$ cat src/rtl/instr_fetch_ctrl.sv
// Instruction fetch controller: owns the fetch PC, drives the combinational
// program ROM and queues {pc, instr} pairs for decode over valid/ready.
module instr_fetch_ctrl #(
  parameter logic [31:0] RESET_PC = 32'h0000_0000,
  parameter int unsigned QDEPTH   = 2
) (
  input  logic                       clk,
  input  logic                       rst,
  input  logic                       fetch_en,
  output logic [31:0]                rom_addr,
  input  logic [31:0]                rom_data,
  input  logic                       redirect,
  input  logic [31:0]                redirect_pc,
  output logic                       if_valid,
  input  logic                       if_ready,
  output logic [31:0]                if_instr,
  output logic [31:0]                if_pc,
  output logic [$clog2(QDEPTH):0]    q_count
);

  localparam int unsigned PW = $clog2(QDEPTH);
  localparam int unsigned CW = PW + 1;
  localparam logic [CW-1:0] DEPTH_C = CW'(QDEPTH);

  logic [31:0]   r_pc;
  logic [PW-1:0] r_rd_ptr;
  logic [PW-1:0] r_wr_ptr;
  logic [CW-1:0] r_count;
  logic [31:0]   r_pc_mem    [QDEPTH];
  logic [31:0]   r_instr_mem [QDEPTH];

  logic w_pop;
  logic w_push;

  // A pop frees its slot in the same cycle, so a full queue still accepts a push.
  assign w_pop  = (r_count != '0) & if_ready;
  assign w_push = fetch_en & ~redirect & ((r_count < DEPTH_C) | w_pop);

  always_ff @(posedge clk) begin
    if (rst) begin
      r_pc     <= RESET_PC;
      r_rd_ptr <= '0;
      r_wr_ptr <= '0;
      r_count  <= '0;
    end else if (redirect) begin
      r_pc     <= {redirect_pc[31:2], 2'b00};
      r_rd_ptr <= '0;
      r_wr_ptr <= '0;
      r_count  <= '0;
    end else begin
      if (w_push) begin
        r_pc     <= r_pc + 32'd4;
        r_wr_ptr <= r_wr_ptr + PW'(1);
      end
      if (w_pop) begin
        r_rd_ptr <= r_rd_ptr + PW'(1);
      end
      case ({w_push, w_pop})
        2'b10:   r_count <= r_count + CW'(1);
        2'b01:   r_count <= r_count - CW'(1);
        default: r_count <= r_count;
      endcase
    end
  end

  // Storage needs no reset: entries are only visible through r_count.
  always_ff @(posedge clk) begin
    if (w_push) begin
      r_pc_mem[r_wr_ptr]    <= r_pc;
      r_instr_mem[r_wr_ptr] <= rom_data;
    end
  end

  assign rom_addr = r_pc;
  assign if_valid = (r_count != '0);
  assign if_pc    = r_pc_mem[r_rd_ptr];
  assign if_instr = r_instr_mem[r_rd_ptr];
  assign q_count  = r_count;

endmodule

$ cat config.mk
export PLATFORM = asap7
export DESIGN_NAME = instr_fetch_ctrl
export DESIGN_NICKNAME = d
export VERILOG_FILES = /design/src/rtl/instr_fetch_ctrl.sv
export SDC_FILE = /design/constraint.sdc
export NUM_CORES = 1
export LEC_CHECK = 0
export ABC_AREA = 0
export BUFFER_PORTS_ARGS = -buffer_cell BUFx2_ASAP7_75t_R
export CAP_MARGIN = 20
export CORE_MARGIN = 1
export CORE_UTILIZATION = 40
export CORNER = TC
export DETAILED_ROUTE_END_ITERATION = 6
export PLACE_DENSITY = 0.65
export SETUP_SLACK_MARGIN = 20.0
export SYNTH_ARGS = -nofsm -noshare
export SYNTH_HDL_FRONTEND = slang
export SYNTH_SLANG_ARGS = --single-unit
$ cat constraint.sdc
# times in ps, capacitances in fF
create_clock -name clk -period 862 [get_ports clk]
set_input_delay 86.2 -clock clk [delete_from_list [all_inputs] [get_ports clk]]
set_output_delay 86.2 -clock clk [all_outputs]
set_load 2 [all_outputs]
* Word level (Yosys, flattened, before mapping)
Memories as Yosys holds them, arrays and structs flattened. A register that Yosys moved wholly into a read port is not among the register bits. Cells that the tools add are included.
Word-level totals: bits in writable memories 128, logic and storage cells 33, flip-flop bits (word level) 36, memories 2, input bits 69
Cells by class: equality and inequality tests 2, reductions and logical operators 4, add/sub/neg operators 5, multiplexer cells 9, magnitude comparators 1, bitwise logic cells 5
Memories:
- r_instr_mem | depth 2, bits a word 32, read ports 1, clocked after Yosys merged registers in 1, write ports 1, RTL line 30 | logic [31:0] r_instr_mem [QDEPTH];
- r_pc_mem | depth 2, bits a word 32, read ports 1, clocked after Yosys merged registers in 1, write ports 1, RTL line 29 | logic [31:0] r_pc_mem [QDEPTH];
Operators with widths (count):
- $mux W32 | 2
- $add A32 B3 Y32 const B | 1
- $mux W1 | 6
- $reduce_bool A2 Y1 | 3
- $pmux W2 S2 | 1
- $and A1 B1 Y1 | 3
- $add A1 B1 Y1 const B | 2
- $add A2 B1 Y2 const B | 1
- $eq A2 B1 Y1 const B | 1
- $eq A2 B2 Y1 const B | 1
- $lt A2 B2 Y1 const B | 1
- $reduce_or A2 Y1 | 1
- $sub A2 B1 Y2 const B | 1
- $not A1 Y1 | 1
- $or A1 B1 Y1 | 1

* Depth between registers and ports, before layout
Gate-level depths: netlist of run 1.
depth after elaboration 6, depth in mapped cells 9, depth with buffers taken out 5

* Least setup slack after synthesis of run 1
OpenSTA, ideal clock, no wires.
kind input to register, start input if_ready, end memory r_instr_mem[0][10], buffers on the path 4, stages 8, path slack 560.3 ps, library setup time 20.0 ps, arrival time 281.7 ps, path through BUFx3 -> OR2x2 -> AND3x1 -> BUFx6f -> AND2x2 -> BUFx4f -> BUFx2 -> AO21x1
Between the ends: longest elaborated chain between the ends 5
RTL lines:
- from (decl) | RTL line 15 | input logic if_ready,
- $and A1 B1 Y1 | RTL line 36 | assign w_pop = (r_count != '0) & if_ready;
- $or A1 B1 Y1 | RTL line 37 | assign w_push = fetch_en & ~redirect & ((r_count < DEPTH_C) | w_pop);
- $and A1 B1 Y1 | RTL line 37
- $mux W1 | RTL line 68 | if (w_push) begin
- $mux W1 (not written as such) | RTL line 70 | r_instr_mem[r_wr_ptr] <= rom_data;
- to (decl) | RTL line 30
No other way between the ends.

==> results of run 1 <==
-- per-stage QoR --
stage | hold WS, ps | cell area (um2)
after floorplan | 64.0 | 111
after global placement | 65.3 | 121
after detailed placement | 65.2 | 121
after CTS | 18.8 | 128
after global routing | 16.0 | 128
final | 20.9 | 128
-- critical path, stage by stage, from the launching register on --
cell	delay [ps]
DFFHQNx3	151
BUFx3	103
NAND2x1	29
OA21x2	26
BUFx2	22
-- synth_stat cells, types with 2 or more instances --
library cell,instances
AO21x1,86
OA21x2,147
OAI21x1,8
OR3x1,42
BUFx3,5
NOR2x1,49
AND2x2,37
BUFx6f,2
BUFx2,56
OR5x1,5
DFFHQNx1,159
AO22x1,4
OA211x2,5
OR4x1,18
AND3x1,16
NOR3x1,3
AOI211x1,2
NAND2x1,104
INVx1,103
OR2x2,11
AO32x1,15
BUFx4f,4
AOI21x1,10
-- path summary, 6_finish.rpt --
check / end / slack, ps / depth (start not counted)
worst max-delay path: if_instr[4] / 328 / 4
worst max register to register: r_instr_mem[1][9] / 399 / 7
worst min-delay path: rom_addr[6] / 21 / 3
worst min register to register: r_instr_mem[1][1] / 65 / 2
-- registers in the layout, summed over array words and instances, names as in the netlist, named ones only --
register and flops:
q_count 2, r_instr_mem 64, r_pc_mem 60, r_rd_ptr 1
r_wr_ptr 1, rom_addr 30
-- layout make-up --
class / instances / area [um2]
Fill cell: 1475 / 145
Multi-Input combinational cell: 569 / 54.3
Sequential cell: 159 / 46.4
Timing Repair Buffer: 167 / 12.3
Inverter: 103 / 4.51
Clock buffer: 20 / 4.32
Tap cell: 122 / 3.56
Clock inverter: 12 / 2.39
Tie cell: 4 / 0.175
-- power groups by stage --
| stage | combinational (W) | sequential [W] | clock (W) |
|---|---|---|---|
| after floorplan | 0.000118 | 0.000306 | 0 |
| after global routing | 0.000156 | 0.000303 | 0.000221 |
| after CTS | 0.000149 | 0.000302 | 0.000215 |
| after global placement | 0.000148 | 0.000309 | 0 |
| final | 0.000147 | 0.000301 | 0.000212 |
| after detailed placement | 0.000148 | 0.000309 | 0 |
-- layout by cell type, fill, tap and decap left out, types with 18 or more instances in the layout --
cell type | Yosys | routed
OA21x2 | 147 | 147
INVx1 | 103 | 103
NOR2x1 | 49 | 49
DFFHQNx1 | 159 | 158
AO21x1 | 86 | 86
NAND2x1 | 104 | 104
OR3x1 | 42 | 42
OR4x1 | 18 | 18
AND2x2 | 37 | 37
BUFx2 | 56 | 162
-- cell families after synthesis --
group | count (synthesis) | synth area share [%]
compound gates | 278 | 25.3
xor+xnor | 2 | 0.303
buf+inv | 170 | 8.85
flops | 159 | 42.0
other cells | 1 | 0.0396
simple gates | 289 | 23.5
-- metal layers --
metal  track usage, %  routed length (um)  up-vias  share of wire [%]
M1                  -                   -     3218                  -
M7                  0                   0        -                  0
M5               2.45                  81        0                3.5
M3               14.9                1030      388                 45
M6                  0                   0        0                  0
M4               2.84                 224      108                9.7
M2               19.3                 965     4222                 42
==> results.json, run 1 <==
{
  "fin_cells": 1156,
  "min_path_type": "in -> reg",
  "hold_start": "redirect_pc[6]",
  "ir_worst_vdd_mv": 2.39,
  "rsz0062_at_grt": "false",
  "track_usage_pct": 8.01,
  "wl_per_cell_um": 1.99,
  "fp-row-count": 61,
  "outcome": "finished clean",
  "first_global_vias": 7168,
  "yosysWarnings": 1,
  "yosysSeqAreaShare_pct": 42.0,
  "crit_path_max_fanout": 73,
  "grt_pass1_wl_mm": 3.56,
  "fin_crit_sh_pct": 61.9,
  "clockBufferDepth": 2,
  "tightest_slew_ps": 253,
  "ys_ff_latch": 159,
  "synth_cell_type_count": 31,
  "place_ws_ps": 270,
  "timing.final.ws_setup_ps": 328,
  "drt-initial-drc-count": 133,
  "io_buffers": 161,
  "cts_resized": 0,
  "cts_made_buffers": 17,
  "slew_viol_final": 0,
  "synth_top_area_share_pct": 42.0,
  "drv_cap": 0,
  "diodes": 0,
  "syn2layout_area_growth_pct": 15.8,
  "fmax_mhz": 1870,
  "globalplace.congestion": 0.531,
  "path_clk_slew_ps": 20,
  "coreArea_um2": 273,
  "cp.required_ps": 776,
  "vias_per_cell": 6.87,
  "hold_buffers": 0,
  "worstSetupPathType": "reg -> out",
  "switching_share_pct": 28.1,
  "drive_gt1_share_pct": 39.0,
  "p_leak_nw": 108,
  "seqPwrFrac_pct": 45.6,
  "fp.dieW_um": 18.6,
  "min_period_ps": 534,
  "async_flop_share_pct": 0,
  "setup_tns_ps": 0,
  "power_frac_comb_pct": 22.3,
  "routed_wl_mm": 2.30,
  "ys_top_cells_by_area": "DFFHQNx1 (42%), OA21x2 (14%), NAND2x1 (8.2%)",
  "p_sw_w": 0.000186,
  "grt_max_degree": 74,
  "power_density_nw_per_um2": 5170,
  "cts_tree": "done",
  "cp.arrival_ps": 448,
  "drtPass1Iterations": 4,
  "layout.nets": 1090,
  "finClkSkew_ps": 6.00,
  "setup_viol": 0,
  "die_y_um": 18.6,
  "vias": 7936,
  "clock_latency_ps": 85,
  "max-slew-margin-rel_pct": 20.9,
  "syn-instance-count": 899,
  "clockPowerShare_pct": 32.1,
  "numClockSinks": 159,
  "startpoint_type": "flop",
  "io-pin-count": 168,
  "hold_viol": 0,
  "post-cts-setup-buffer-count": 0,
  "dp.cells": 1124,
  "crit_path_end_kind": "output port",
  "dpl.hpwl_mm": 1.61,
  "ys.flop_type": "DFFHQNx1",
  "start_util_pct": 40.5,
  "fin_util_pct": 46.9,
  "grt_overflow": 0,
  "cts_root_buf": "BUFx4",
  "reg2reg_from": "q_count[1]",
  "drc_errors": 0,
  "syn_area_um2": 111,
  "synth_area_per_cell_um2": 0.123,
  "totalPowerFinal_w": 0.000661,
  "h-tree-depth": 4,
  "yosysTopAreaCell": "DFFHQNx1",
  "die-area_um2": 347,
  "internal_power_w": 0.000476,
  "final_antenna_net_count": 0
}
(Power assumes the default switching activity.)
==> inputs of run 2 (changes only) <==
--- a/config.mk
+++ b/config.mk
@@ -12,7 +12,7 @@
 export CORE_UTILIZATION = 40
 export CORNER = TC
 export DETAILED_ROUTE_END_ITERATION = 6
-export PLACE_DENSITY = 0.65
+export PLACE_DENSITY = 0.68
 export SETUP_SLACK_MARGIN = 20.0
 export SYNTH_ARGS = -nofsm -noshare
 export SYNTH_HDL_FRONTEND = slang
==> constraint.sdc (replaced) <==
# times in ps, capacitances in fF
create_clock -name clk -period 450 [get_ports clk]
set_input_delay 45 -clock clk [delete_from_list [all_inputs] [get_ports clk]]
set_output_delay 45 -clock clk [all_outputs]
set_load 2 [all_outputs]
==> run 2 against run 1 <==
Clock skew is 0.72 ps higher. Non-clock buffer count increased by 101. Hold slack got worse by 17 ps. Register-to-register slack got worse by 300 ps. Worst setup slack got worse by 280 ps. First-iteration DRC count increased by 5.3%. Global-route usage increased by 0.41 points. Cell area rose by 5.1%. Core utilization increased by 2.4 points. Routed wire length increased by 4.5%. Combinational power grew 100%. Largest power group unchanged.
==> results.json, run 2 (synthesis results as in run 1) <==
{
  "min_period_ps": 403,
  "final_antenna_net_count": 0,
  "fin_crit_sh_pct": 89.6,
  "dpl.hpwl_mm": 1.65,
  "h-tree-depth": 4,
  "final_common_cell": "BUFx2",
  "seqPwrFrac_pct": 45.1,
  "internal_power_w": 0.000936,
  "syn2layout_area_growth_pct": 21.8,
  "min_path_type": "in -> reg",
  "wl_per_cell_um": 1.91,
  "max-slew-margin-rel_pct": 47.9,
  "fmax_mhz": 2480,
  "whs_ps": 4.36,
  "grtUsagem3_pct": 16.3,
  "grtUsagem4_pct": 2.89,
  "timing.rr.end": "rom_addr[6]",
  "dp.cells": 1131,
  "drtPass1Iterations": 4,
  "crit_path_end_kind": "output port",
  "design_area_um2": 135,
  "switching_share_pct": 27.0,
  "die_y_um": 18.6,
  "m2_usage_pct": 20.0,
  "grt-busiest-layer": "M2",
  "hold_depth": 3,
  "first_global_vias": 7776,
  "track_usage_pct": 8.42,
  "globalplace.congestion": 0.539,
  "vias_per_cell": 6.62,
  "clock_latency_ps": 86,
  "hold_start": "if_ready",
  "slew_viol_final": 0,
  "r2r_setup_slack_ps": 95,
  "startpoint_type": "flop",
  "final_cell_mix": "BUFx2 (257), DFFHQNx1 (158), OA21x2 (147), NAND2x1 (104), INVx1 (103)",
  "p_leak_nw": 116,
  "worstSetupPathType": "reg -> out",
  "setup_tns_ps": 0,
  "r2r_cells": 7,
  "clockPowerShare_pct": 31.6,
  "fill_cells": 1413,
  "power_frac_comb_pct": 23.3,
  "largest-register": "r_instr_mem",
  "layout.nets": 1191,
  "cp.arrival_ps": 358,
  "fp-row-count": 61,
  "grt_overflow": 0,
  "setup_viol": 0,
  "rsz0062_at_grt": "false",
  "coreArea_um2": 273,
  "tightest_slew_ps": 167,
  "reg2reg_from": "q_count[1]",
  "cts_tree": "done",
  "vias": 8320,
  "grt_max_degree": 61,
  "cts_root_buf": "BUFx4",
  "clockBufferDepth": 2,
  "io_buffers": 161,
  "die-area_um2": 347,
  "drv_cap": 0,
  "ir_worst_vdd_mv": 5.18,
  "diodes": 0,
  "routed_wl_mm": 2.40,
  "power_density_nw_per_um2": 9520,
  "timing.final.ws_setup_ps": 46.9,
  "cts_resized": 0,
  "dpl-instance-area_um2": 122,
  "path_clk_slew_ps": 18,
  "cts_made_buffers": 17,
  "place_ws_ps": 105,
  "io-pin-count": 168,
  "finClkSkew_ps": 6.72,
  "drc_errors": 0,
  "p_sw_w": 0.000346,
  "crit_path_max_fanout": 52,
  "fin_cells": 1256,
  "drt-initial-drc-count": 140,
  "fp.dieW_um": 18.6,
  "outcome": "finished clean",
  "numClockSinks": 159,
  "drive_gt1_share_pct": 44.4,
  "start_util_pct": 40.5,
  "largest_reg_flops": 64,
  "cp.required_ps": 405,
  "grt_pass1_wl_mm": 3.80,
  "hold_viol": 0
}
run 2: area by class of cell:
cell class | instances | area (um2) | share of cell area [%]
inverters | 103 | 4.51 | 3.35
clock inverters | 8 | 0.802 | 0.596
well taps | 122 | 3.56 | 2.64
clock buffers | 23 | 4.80 | 3.56
repair buffers | 268 | 20.0 | 14.9
tie cells | 4 | 0.175 | 0.130
multi-input cells | 569 | 54.3 | 40.4
flip-flops and latches | 159 | 46.4 | 34.5
run 2: layer usage:
layer	up-vias	wire, um	share of wire, %
M1	3417	-	-
M2	4381	1020	42
M3	421	1090	45
M4	101	212	8.8
M5	0	79	3.3
M6	0	0	0
M7	-	0	0
run 2: worst max-delay path by stage:
stage / cells past startpoint / start / endpoint / slack (ps)
after floorplan: 6 / rom_addr[2] / rom_addr[22] / 160
after global placement: 6 / q_count[1] / r_instr_mem[1][5] / 107
after detailed placement: 6 / q_count[1] / r_instr_mem[1][20] / 105
after CTS: 4 / flop / if_instr[16] / 60
after global routing: 4 / flop / if_instr[18] / 34
final: 4 / flop / if_instr[14] / 47
run 2: repair_timing:
item | in CTS | in global routing
hold buffers | 85 | 9
setup buffers | 0 | 0
hold endpoints to repair | 82 | 9
run 2: power groups by stage:
| stage | sequential, W | combinational [W] | clock (W) |
|---|---|---|---|
| floorplan | 0.000587 | 0.000226 | 0 |
| global placement | 0.000591 | 0.000284 | 0 |
| detailed placement | 0.000592 | 0.000286 | 0 |
| CTS | 0.000579 | 0.000300 | 0.000409 |
| global route | 0.000582 | 0.000315 | 0.000421 |
| finish | 0.000578 | 0.000299 | 0.000405 |
run 2: critical path, cell delays in order (launching register included):
cell      delay, ps
DFFHQNx3        113
BUFx10           57
NAND2x1          26
OA21x2           25
BUFx2            21
run 2: through the flow:
stage          utilization [%]  total power [W]
2_1_floorplan                -         0.000812
3_3_place_gp              44.7         0.000876
3_5_place_dp              44.7         0.000878
4_1_cts                   49.0          0.00129
5_1_grt                   49.3          0.00132
6_report                  49.3          0.00128
==> inputs of run 3 (changes only) <==
--- a/config.mk
+++ b/config.mk
@@ -11,6 +11,7 @@
 export CORE_MARGIN = 1
 export CORE_UTILIZATION = 40
 export CORNER = TC
+export CTS_BUF_LIST = BUFx4_ASAP7_75t_R
 export DETAILED_ROUTE_END_ITERATION = 6
 export PLACE_DENSITY = 0.68
 export SETUP_SLACK_MARGIN = 20.0
==> run 3 against run 2 <==
Non-clock buffer count decreased by 42. Critical path type unchanged. Fmax increased by 1.9%. Final cell count decreased by 3.3%. Cell area decreased by 4.2%. Worst setup slack improved by 7.6 ps. Largest cell class unchanged. Sequential share of layout area increased by 1.5 points. Register-to-register slack about the same.
==> results.json, run 3 (synthesis results as in run 1) <==
{
  "layout.nets": 1149,
  "cp.arrival_ps": 350,
  "drv_cap": 0,
  "hold_start": "redirect_pc[19]",
  "timing.final.ws_setup_ps": 54.5,
  "max-slew-margin-rel_pct": 47.7,
  "whs_endpoint": "rom_addr[19]",
  "startpoint_type": "flop",
  "io_buffers": 161,
  "slew_viol_final": 0,
  "r2r_cells": 7,
  "hold_viol": 0,
  "hold_depth": 3,
  "globalplace.congestion": 0.539,
  "finClkSkew_ps": 6.93,
  "drive_gt1_share_pct": 42.2,
  "largest_reg_flops": 64,
  "syn2layout_area_growth_pct": 16.7,
  "tightest_slew_ps": 167,
  "crit_path_max_fanout": 52,
  "final_common_cell": "BUFx2",
  "drc_errors": 0,
  "cp.required_ps": 405,
  "grt_max_degree": 61,
  "place_ws_ps": 105,
  "power_density_nw_per_um2": 8660,
  "outcome": "finished clean",
  "start_util_pct": 40.5,
  "drt-initial-drc-count": 178,
  "fp.dieW_um": 18.6,
  "setup_tns_ps": 0,
  "cts_resized": 0,
  "cts_made_buffers": 17,
  "setup_viol": 0,
  "reg2reg_from": "q_count[1]",
  "p_leak_nw": 108,
  "io-pin-count": 168,
  "min_period_ps": 395,
  "cts_tree": "done",
  "r2r_setup_slack_ps": 96,
  "clock_latency_ps": 77,
  "fmax_mhz": 2530,
  "dpl.hpwl_mm": 1.65,
  "routed_wl_mm": 2.37,
  "fin_crit_sh_pct": 87.9,
  "grt_pass1_wl_mm": 3.71,
  "rsz0062_at_grt": "false",
  "fin_cells": 1214,
  "coreArea_um2": 273,
  "dpl-instance-area_um2": 122,
  "ir_worst_vdd_mv": 3.35,
  "vias_per_cell": 6.73,
  "diodes": 0,
  "h-tree-depth": 4,
  "vias": 8176,
  "numClockSinks": 159,
  "cts_root_buf": "BUFx4",
  "worstSetupPathType": "reg -> out",
  "timing.rr.end": "rom_addr[6]",
  "crit_path_end_kind": "output port",
  "wl_per_cell_um": 1.95,
  "dp.cells": 1131,
  "min_path_type": "in -> reg",
  "post-cts-setup-buffer-count": 0,
  "final_cell_mix": "BUFx2 (213), DFFHQNx1 (158), OA21x2 (147), NAND2x1 (104), INVx1 (103)",
  "track_usage_pct": 8.24,
  "hold_buffers": 39,
  "path_clk_slew_ps": 28,
  "first_global_vias": 7533,
  "die_y_um": 18.6,
  "largest-register": "r_instr_mem",
  "totalPowerFinal_w": 0.00112,
  "fp-row-count": 61,
  "grt_overflow": 0,
  "final_antenna_net_count": 0,
  "drtPass1Iterations": 4,
  "design_area_um2": 129,
  "die-area_um2": 347,
  "clockBufferDepth": 2
}
## run 3: cell count changes in the layout (fill, tap and decap cells not counted)
cell,before,now
INVx2,0,2
INVx4,0,2
BUFx2,257,213
BUFx4,1,19
BUFx24,2,0
BUFx10,19,1
## run 3: report_power, final
part           internal (W)  leakage (nW)  total [W]  switching, W
sequential         0.000532          36.4   0.000574     0.0000421
combinational      0.000163          68.3   0.000292      0.000130
clock             0.0000894          3.57   0.000250      0.000161
## run 3: layout make-up
| cell class | instances | area (um2) |
|---|---|---|
| clock buffers | 19 | 1.94 |
| clock inverters | 12 | 1.09 |
| fillers | 1425 | 144 |
| inverters | 103 | 4.51 |
| multi-input cells | 569 | 54.3 |
| flip-flops and latches | 159 | 46.4 |
| well taps | 122 | 3.56 |
| tie cells | 4 | 0.175 |
| repair buffers | 226 | 17.0 |
## run 3: worst max-delay path by stage
stage | startpoint | endpoint | slack, ps
2_1_floorplan | rom_addr[2] | rom_addr[22] | 160
3_5_place_dp | q_count[1] | r_instr_mem[1][20] | 105
4_1_cts | flop | if_instr[16] | 64
5_1_grt | flop | if_instr[18] | 38
3_3_place_gp | q_count[1] | r_instr_mem[1][5] | 107
6_report | flop | if_instr[17] | 55
## run 3: critical path, stage by stage (launching register included)
cell	delay, ps
DFFHQNx3	116
BUFx10	58
NAND2x1	24
OA21x2	24
BUFx2	21
## run 3: metal layers
layer / vias to the layer above / wire [um] / part of all wire [%] / GRT usage [%]
M7: - / 0 / 0 / 0
M4: 97 / 221 / 9.3 / 2.88
M2: 4325 / 995 / 42 / 19.8
M6: 0 / 0 / 0 / 0
M5: 0 / 78 / 3.3 / 1.89
M1: 3333 / - / - / -
M3: 421 / 1080 / 45 / 15.8
## run 3: through the flow
stage	utilization (%)	hold slack, ps
5_1_grt	47.2	0.108
3_5_place_dp	44.7	65.3
6_report	47.2	5.07
2_1_floorplan	-	52.3
4_1_cts	46.9	0.208
3_3_place_gp	44.7	65.2
